[src/rtl/lab03_rr_arbiter8.sv]
// lab03_rr_arbiter8 - 8-requester round-robin arbiter with a hold timeout.
//
// A grant is held until the owner pulses done, drops its request, or has
// held it for MAX_HOLD cycles, whichever comes first. Every grant is
// followed by a one-cycle GAP and then an IDLE cycle before the next
// arbitration. Priority rotates to the requester just after the last owner.
//
// Ports
//   clk          single clock, rising edge
//   rst          synchronous active-high reset
//   req[7:0]     level-sensitive request lines, bit i = requester i
//   done         release strobe from the current owner (sampled in GRANT)
//   grant[7:0]   one-hot grant, zero when nobody holds it
//   grant_idx    binary index of the owner; qualify with grant_valid
//   grant_valid  high while a grant is held
//   timeout      one-cycle pulse after a forced release
module lab03_rr_arbiter8 #(
  parameter int MAX_HOLD = 16
) (
  input  logic       clk,
  input  logic       rst,
  input  logic [7:0] req,
  input  logic       done,
  output logic [7:0] grant,
  output logic [2:0] grant_idx,
  output logic       grant_valid,
  output logic       timeout
);

  typedef enum logic [1:0] {S_IDLE, S_GRANT, S_GAP} state_t;

  state_t     state, state_nxt;
  logic [2:0] ptr;
  logic [7:0] hold_cnt;
  logic [2:0] pick_idx;
  logic       pick_vld;
  logic       hold_hit;
  logic       rel;
  logic       exit_grant;

  // Rotating priority search. Walk offsets high to low so the smallest
  // offset from ptr is the last writer and therefore wins.
  always_comb begin
    logic [2:0] cand;
    pick_vld = 1'b0;
    pick_idx = ptr;
    cand     = ptr;
    for (int i = 7; i >= 0; i--) begin
      cand = ptr + 3'(i);
      if (req[cand]) begin
        pick_vld = 1'b1;
        pick_idx = cand;
      end
    end
  end

  assign hold_hit   = (hold_cnt == 8'(MAX_HOLD));
  // Voluntary release: owner strobes done or withdraws its request.
  assign rel        = done || !req[grant_idx];
  assign exit_grant = (state == S_GRANT) && (rel || hold_hit);

  // State register
  always_ff @(posedge clk) begin
    if (rst) state <= S_IDLE;
    else     state <= state_nxt;
  end

  // Next-state logic
  always_comb begin
    state_nxt = state;
    case (state)
      S_IDLE:  if (pick_vld) state_nxt = S_GRANT;
      S_GRANT: if (rel || hold_hit) state_nxt = S_GAP;
      S_GAP:   state_nxt = S_IDLE;
      default: state_nxt = S_IDLE;
    endcase
  end

  // Datapath: owner index, rotation pointer, hold counter, timeout pulse
  always_ff @(posedge clk) begin
    if (rst) begin
      ptr       <= 3'd0;
      grant_idx <= 3'd0;
      hold_cnt  <= 8'd0;
      timeout   <= 1'b0;
    end else begin
      // A voluntary release in the same cycle as the limit is not a timeout.
      timeout <= (state == S_GRANT) && hold_hit && !rel;
      case (state)
        S_IDLE: begin
          if (pick_vld) begin
            grant_idx <= pick_idx;
            hold_cnt  <= 8'd1;
          end
        end
        S_GRANT: begin
          if (exit_grant) begin
            ptr      <= grant_idx + 3'd1;
            hold_cnt <= 8'd0;
          end else begin
            hold_cnt <= hold_cnt + 8'd1;
          end
        end
        default: ;
      endcase
    end
  end

  // Outputs
  always_comb begin
    grant_valid = (state == S_GRANT);
    grant       = grant_valid ? (8'd1 << grant_idx) : 8'd0;
  end

endmodule
[config.mk]
export PLATFORM = asap7
export DESIGN_NAME = lab03_rr_arbiter8
export DESIGN_NICKNAME = d
export VERILOG_FILES = /design/src/rtl/lab03_rr_arbiter8.sv
export SDC_FILE = /design/constraint.sdc
export NUM_CORES = 1
export LEC_CHECK = 0
export BUFFER_PORTS_ARGS = -buffer_cell BUFx3_ASAP7_75t_R
export CELL_PAD_IN_SITES_DETAIL_PLACEMENT = 1
export CELL_PAD_IN_SITES_GLOBAL_PLACEMENT = 2
export CORE_MARGIN = 1
export CORE_UTILIZATION = 34
export CORNER = TC
export CTS_CLUSTER_DIAMETER = 30
export DETAILED_ROUTE_END_ITERATION = 10
export PLACE_DENSITY = 0.81
export REMOVE_ABC_BUFFERS = 1
export SLEW_MARGIN = 20
export SYNTH_ARGS = -nofsm -noshare
export SYNTH_HDL_FRONTEND = slang
export SYNTH_SLANG_ARGS = --single-unit
[constraint.sdc]
# times in ps, capacitances in fF
create_clock -name clk -period 290 [get_ports clk]
set_input_delay 14.5 -clock clk [delete_from_list [all_inputs] [get_ports clk]]
set_output_delay 14.5 -clock clk [all_outputs]
set_load 2 [all_outputs]
==> out/summary.txt, run 1 <==
CTS tree -> built
# IOs -> 24
Maximum capacitance violations -> 0
Drt wl/cell -> 1.82 um
Hold EP -> hold_cnt[0]$_SDFFE_PP0P_
Num CTS Buffers -> 3
Status -> finished with violations
Yosys cell types -> 41
Critical Path Fanout Max -> 7
Rows -> 31
CP Capture Type -> flop
Synth Register Bits -> 17
Tmin final -> 344 ps
Die area -> 115 um^2
Most frequent cells in the layout -> BUFx3, INVx1, OR3x1, OA211x2, DFFHQNx1
Async S/R FF share, synth -> 0%
Clock power share -> 9.1%
Number of global-route vias before repair -> 2148
Post-detailed-route count of antenna-violating nets -> 0
Later-pin clock latency in the skew report -> 46 ps
Netlist Area Pre-Place -> 25.9 um^2
Input/output buffers -> 23
Logic gate share of total power -> 72.8%
Failing checks -> setup timing
Share of layout cells above drive strength 1 -> 47.3%
Critical path class -> reg2reg
Initial Utilization -> 35.7%
Synth-to-Final Area Change -> 30.0%
Arrival @ worst endpoint -> 379 ps
Die W -> 10.7 um
Drt pass-1 iters -> 4
CTS max path bufs -> 2
Multi-input logic area -> 18.8 um^2
Internal Pwr Total -> 0.310 mW
Critical path's slowest cell -> DFFHQNx1
Primary FF master, synth -> DFFHQNx1
Final design utilization -> 46.5%
Critical path, cell by cell -> BUFx6f -> NAND2x1 -> OA211x2 -> BUFx6f -> OR3x1 -> AND4x1 -> OA221x2 -> OA21x2 -> OR3x1 -> AOI21x1
Sw Share -> 40.8%
Post-route worst setup slack -> -54.2 ps
DIE HEIGHT -> 10.7 um
CTS sink count -> 17
Final net count -> 293
Pins Over Slew Limit -> 0
Fin. Hold Viols -> 0
Crit path buf inv count -> 2
R2R setup slack -> -54 ps
Cell Pwr Density -> 15600 nW/um^2
Final Cycle Share -> 119%
Max VDD drop -> 3370 uV
Net Switching -> 0.213 mW
R2R cell count -> 10
Delay-heaviest family, CP -> compound AO/OA/AOI/OAI gates
Worst path depth -> 10
Post-DP HPWL -> 501 um
Synthesis Warnings -> 1
Leakage power -> 32.7 nW
Worst-Margin Slew -> 60.1 ps
Fmax -> 2910 MHz
Worst reg2reg path endpoint -> grant_idx[1]$_SDFFE_PP0P_
Seq/Total Area, Yosys -> 19.2%
Mapped Cells -> 217
Hold path cells -> 4
Via density -> 6.48
First-pass GRT wire length -> 1010 um
Worst reg2reg path startpoint -> ptr[1]$_SDFFE_PP0P_
Routed via count -> 2224
GRT Total Usage -> 6.81%
Clk slew on worst S/H paths -> 33 ps
Worst Hold Class -> in2reg
Slew HR -> 81.2%
Fillers -> 494
CTS H-Tree Depth -> 1
TNS Setup -> -481 ps
DRT Wirelength -> 623 um
Final setup fails -> 11
Skew final -> 5.07 ps
Global route overflow -> 0
RSZ-0062 raised after global routing -> yes
Gpl congestion -> 0.575
DR DRC count -> 0
Commonest non-fill, non-tap cell in the layout -> BUFx3
Critical path's largest stage delay -> 71 ps
Avg Cell Area, Syn -> 0.119 um^2
Worst endpoint required time -> 324 ps
Hold_sp -> rst
Largest net degree at the start of global routing -> 14
ANT cells -> 0
Core area -> 72.3 um^2
Sequential cell area -> 4.96 um^2
DP Worst Slack -> -58.1 ps
1st-iter DRT viols -> 47
Share of power burned in registers -> 18.1%
CTS root buf -> BUFx2
Crit start category -> flop
==> cell usage after synthesis, types with 2 or more instances <==
| cell type | count | area, um^2 |
|---|---|---|
| OAI22x1 | 4 | 0.583 |
| AO32x1 | 2 | 0.233 |
| OAI21x1 | 7 | 0.816 |
| DFFHQNx1 | 17 | 4.96 |
| BUFx3 | 3 | 0.262 |
| XOR2x2 | 2 | 0.321 |
| XNOR2x2 | 7 | 1.12 |
| INVx1 | 21 | 0.919 |
| AND2x2 | 8 | 0.700 |
| NOR3x1 | 5 | 0.802 |
| BUFx2 | 6 | 0.437 |
| OA21x2 | 5 | 0.510 |
| AOI21x1 | 6 | 0.700 |
| NAND2x1 | 17 | 1.49 |
| OA211x2 | 17 | 1.98 |
| AO22x1 | 3 | 0.394 |
| AND3x1 | 11 | 0.962 |
| AND4x1 | 9 | 0.919 |
| OR4x1 | 2 | 0.204 |
| XOR2x1 | 2 | 0.350 |
| AO21x1 | 11 | 0.962 |
| NOR2x1 | 7 | 0.612 |
| OR3x1 | 19 | 1.66 |
| OR2x2 | 4 | 0.350 |
| AO211x2 | 3 | 0.700 |
| AOI211x1 | 2 | 0.350 |
| AO221x1 | 2 | 0.292 |
| AND2x4 | 2 | 0.292 |
==> through the flow <==
stage	total power [mW]	cell area (um^2)	hold WS, ps	cells
2_1_floorplan	0.352	24.6	9.21	205
3_5_place_dp	0.466	32.3	38.2	331
5_1_grt	0.543	33.6	14.2	343
3_3_place_gp	0.465	32.3	37.4	331
6_report	0.523	33.6	14.6	343
4_1_cts	0.524	33.5	13.4	343
==> final cells by class <==
| cell class | count | share of cell area (%) |
|---|---|---|
| Sequential cell | 17 | 14.8 |
| Inverter | 23 | 3.13 |
| Multi-Input combinational cell | 165 | 56.0 |
| Timing Repair Buffer | 72 | 19.5 |
| Clock buffer | 4 | 1.26 |
| Tap cell | 62 | 5.38 |
==> state kept, by name, indices dropped and copies added, names as in the netlist <==
signal,cells
grant_idx,3
hold_cnt,8
ptr,3
state,2
timeout,1
==> worst reg2reg max path: stages (launching register included) <==
cell and delay (ps):
DFFHQNx1 71, BUFx6f 31, NAND2x1 13, OA211x2 41
BUFx6f 22, OR3x1 35, AND4x1 21, OA221x2 29
OA21x2 26, OR3x1 32, AOI21x1 15
==> power groups by stage <==
stage	clock network, mW	logic [mW]	registers, mW
6_report	0.0475	0.380	0.0949
4_1_cts	0.0483	0.380	0.0952
3_5_place_dp	0	0.369	0.0978
5_1_grt	0.0498	0.397	0.0959
2_1_floorplan	0	0.239	0.114
3_3_place_gp	0	0.367	0.0977
==> kinds of logic after synthesis <==
kind of cell | synth area share [%]
AOI/OAI and AO/OA | 31.1
DFF | 19.2
buffers and inverters | 8.80
xor gates and xnor gates | 6.94
and+or+nand+nor | 34.0
==> timing repair <==
item                                    in CTS  in global routing
pin swaps                                   16                  3
hold buffers                                 3                  0
hold endpoints to repair                     4                  0
gates resized for setup                      6                  2
gates cloned                                 2                  0
endpoints found under the setup margin      11                 15
setup buffers                                3                  0
==> how the worst max path moves through the flow <==
stage                        startpoint  slack [ps]                   endpoint
finish              ptr[1]$_SDFFE_PP0P_         -54  grant_idx[1]$_SDFFE_PP0P_
global placement    ptr[1]$_SDFFE_PP0P_         -55  grant_idx[1]$_SDFFE_PP0P_
detailed placement  ptr[1]$_SDFFE_PP0P_         -58  grant_idx[1]$_SDFFE_PP0P_
CTS                 ptr[1]$_SDFFE_PP0P_         -53  grant_idx[1]$_SDFFE_PP0P_
floorplan           ptr[1]$_SDFFE_PP0P_        -124   hold_cnt[7]$_SDFFE_PP0P_
global route        ptr[1]$_SDFFE_PP0P_         -64   hold_cnt[7]$_SDFFE_PP0P_
==> per-layer routing <==
metal	up-vias	wire length, um	global-route usage (%)	share of wire (%)
M3	87	316	14.0	51
M5	0	10	1.35	1.6
M7	-	0	0	0
M2	1215	256	16.2	41
M6	0	0	0	0
M1	913	-	-	-
M4	9	40	1.19	6.4
No activity file was read; power rests on OpenSTA's default activity.
==> run 2: changes to the inputs <==
- REMOVE_ABC_BUFFERS: 1 -> default
==> run 2 against run 1 <==
Against the previous run: non-clock buffer count rose by 1; flip-flop and latch count did not move; the run still ends with setup timing unresolved; first-iteration DRC count fell by 49%; final area rose by 1.5%; core utilization rose by 0.69 points; sequential share of layout area fell by 0.21 points; critical endpoint unchanged; count of clock-buffer cells in the layout did not move; maximum frequency fell by 0.86%; clock power rose by 46%; clock skew barely moved; critical path depth did not move; combinational power rose by 2%; largest power group unchanged.
==> out/summary.txt, run 2 (synthesis results as in run 1) <==
Status -> finished with violations
Failing checks -> setup timing
Max reg flops -> 8 (unchanged)
DP Worst Slack -> -55.1 ps (+3.02 ps)
Finished Cell Area -> 34.1 um^2 (+1.5%)
Share of layout cells above drive strength 1 -> 47.9% (+0.54 points)
Clk slew on worst S/H paths -> 35 ps (+2 ps)
Skew final -> 5.07 ps (-0.00615 ps)
Global route overflow -> 0 (unchanged)
ANT cells -> 0 (unchanged)
Crit start category -> flop
Routed via count -> 2255 (+1.4%)
DRT Wirelength -> 623 um (unchanged)
Worst endpoint required time -> 324 ps (about the same)
CTS max path bufs -> 2 (unchanged)
Worst-Margin Slew -> 57.4 ps (-2.75 ps)
Rows -> 31 (unchanged)
Worst reg2reg path endpoint -> grant_idx[1]$_SDFFE_PP0P_
DR DRC count -> 0 (unchanged)
Maximum capacitance violations -> 0 (unchanged)
Num CTS Buffers -> 3 (unchanged)
Syn nets -> 228
Critical Path Fanout Max -> 8 (+1)
Crit path buf inv count -> 3 (+1)
Number of global-route vias before repair -> 2121 (-1.3%)
Fmax -> 2880 MHz (-0.86%)
Hold path cells -> 4 (unchanged)
Tmin final -> 347 ps (+2.99 ps)
Largest net degree at the start of global routing -> 32 (+18)
Die W -> 10.7 um (unchanged)
DIE HEIGHT -> 10.7 um (unchanged)
Fin. Hold Viols -> 0 (unchanged)
Final Cycle Share -> 120% (+1.0 points)
CP Capture Type -> flop
Hold EP -> timeout$_SDFF_PP0_
Max VDD drop -> 3340 uV (-0.98%)
Drt wl/cell -> 1.81 um (-0.29%)
CTS H-Tree Depth -> 1 (unchanged)
Top reg by flops -> hold_cnt
Commonest non-fill, non-tap cell in the layout -> BUFx3
First-pass GRT wire length -> 976 um (-3.2%)
1st-iter DRT viols -> 24 (-49%)
Final net count -> 294 (+0.34%)
CTS tree -> built
Dpl cell area -> 32.0 um^2 (-0.72%)
Drt pass-1 iters -> 3 (-1)
Finished Layout Cells -> 344 (+0.29%)
Die area -> 115 um^2 (unchanged)
Worst reg2reg path startpoint -> ptr[1]$_SDFFE_PP0P_
Most used cell, CP -> OR3x1
Gpl congestion -> 0.581 (+1.0%)
Critical path's slowest cell -> DFFHQNx1
Later-pin clock latency in the skew report -> 47 ps (+2 ps)
Leakage power -> 33.3 nW (+1.7%)
CTS sink count -> 17 (unchanged)
R2R setup slack -> -57 ps (-3 ps)
Input/output buffers -> 23 (unchanged)
Delay-heaviest family, CP -> compound AO/OA/AOI/OAI gates
Largest regs -> hold_cnt x8, grant_idx x3, ptr x3
Post-route worst setup slack -> -57.2 ps (-2.99 ps)
Critical path, cell by cell -> BUFx10 -> INVx3 -> AOI211x1 -> BUFx3 -> OR3x1 -> AND4x1 -> OA221x2 -> OA21x2 -> OR3x1 -> AOI21x1
Most frequent cells in the layout -> BUFx3, INVx1, OR3x1, OA211x2, DFFHQNx1
Cell Pwr Density -> 16200 nW/um^2 (+4.0%)
RSZ-0062 raised after global routing -> yes
Hold_sp -> rst
Worst Hold Class -> in2reg
Synth-to-Final Area Change -> 31.9%
Arrival @ worst endpoint -> 381 ps (+2 ps)
# IOs -> 24 (unchanged)
Fillers -> 511 (+3.4%)
Placed cell count -> 329 (-0.60%)
Post-detailed-route count of antenna-violating nets -> 0 (unchanged)
Critical path class -> reg2reg
Slew HR -> 82.1% (+0.86 points)
Pins Over Slew Limit -> 0 (unchanged)
Via density -> 6.56 (+1.1%)
Post-DP HPWL -> 501 um (unchanged)
Final setup fails -> 12 (+1)
Core area -> 72.3 um^2 (unchanged)
GRT Total Usage -> 6.61% (-0.20 points)
Critical path's largest stage delay -> 70 ps (about the same)
Initial Utilization -> 35.7% (unchanged)
R2R cell count -> 10 (unchanged)
CTS root buf -> BUFx2
## run 2: report_power, final
group / total (mW) / internal, mW / switching [mW]
clock: 0.0693 / 0.0448 / 0.0245
sequential: 0.0951 / 0.0841 / 0.0110
combinational: 0.387 / 0.205 / 0.182
## run 2: through the flow
stage / power [mW] / utilization (%) / setup TNS, ps / hold WS [ps]
2_1_floorplan: 0.373 / - / -324 / 39.5
3_3_place_gp: 0.465 / 44.3 / -475 / 37.4
3_5_place_dp: 0.467 / 44.3 / -504 / 37.5
4_1_cts: 0.538 / 45.7 / -522 / 9.52
5_1_grt: 0.574 / 47.1 / -687 / 8.19
6_report: 0.552 / 47.1 / -557 / 10.6
## run 2: metal layers
| metal | vias up | track usage (%) | wire length (um) |
|---|---|---|---|
| M3 | 105 | 12.9 | 302 |
| M7 | - | 0 | 0 |
| M1 | 915 | - | - |
| M2 | 1222 | 16.1 | 260 |
| M5 | 0 | 0.713 | 6 |
| M6 | 0 | 0 | 0 |
| M4 | 13 | 2.20 | 53 |
## run 2: layout make-up
type | instances | area [um^2] | share of cell area [%]
multi-input combinational | 165 | 18.9 | 55.5
timing repair buffer | 73 | 6.69 | 19.6
sequential | 17 | 4.96 | 14.5
tap | 62 | 1.81 | 5.30
inverter | 23 | 1.06 | 3.12
clock buffer | 4 | 0.656 | 1.92
## run 2: worst reg2reg max path: stages, from the launching register on
cell      delay, ps
DFFHQNx1         70
BUFx10           36
INVx3            15
AOI211x1         27
BUFx3            29
OR3x1            37
AND4x1           24
OA221x2          28
OA21x2           26
OR3x1            30
AOI21x1          12
## run 2: how the worst max path moves through the flow
stage                              from                         to  cells past startpoint
floorplan           ptr[1]$_SDFFE_PP0P_   hold_cnt[7]$_SDFFE_PP0P_                      9
global placement    ptr[1]$_SDFFE_PP0P_  grant_idx[2]$_SDFFE_PP0P_                      9
detailed placement  ptr[1]$_SDFFE_PP0P_  grant_idx[2]$_SDFFE_PP0P_                      9
CTS                 ptr[1]$_SDFFE_PP0P_   hold_cnt[7]$_SDFFE_PP0P_                      9
global route        ptr[1]$_SDFFE_PP0P_  grant_idx[1]$_SDFFE_PP0P_                     10
finish              ptr[1]$_SDFFE_PP0P_  grant_idx[1]$_SDFFE_PP0P_                     10
## run 2: timing repair
action	4_1_cts	5_1_grt
endpoints found under the setup margin	14	21
cloned	0	2
setup buffers	1	6
hold endpoints to repair	4	0
hold buffers	2	0
gates resized for setup	1	5
pin swaps	3	4
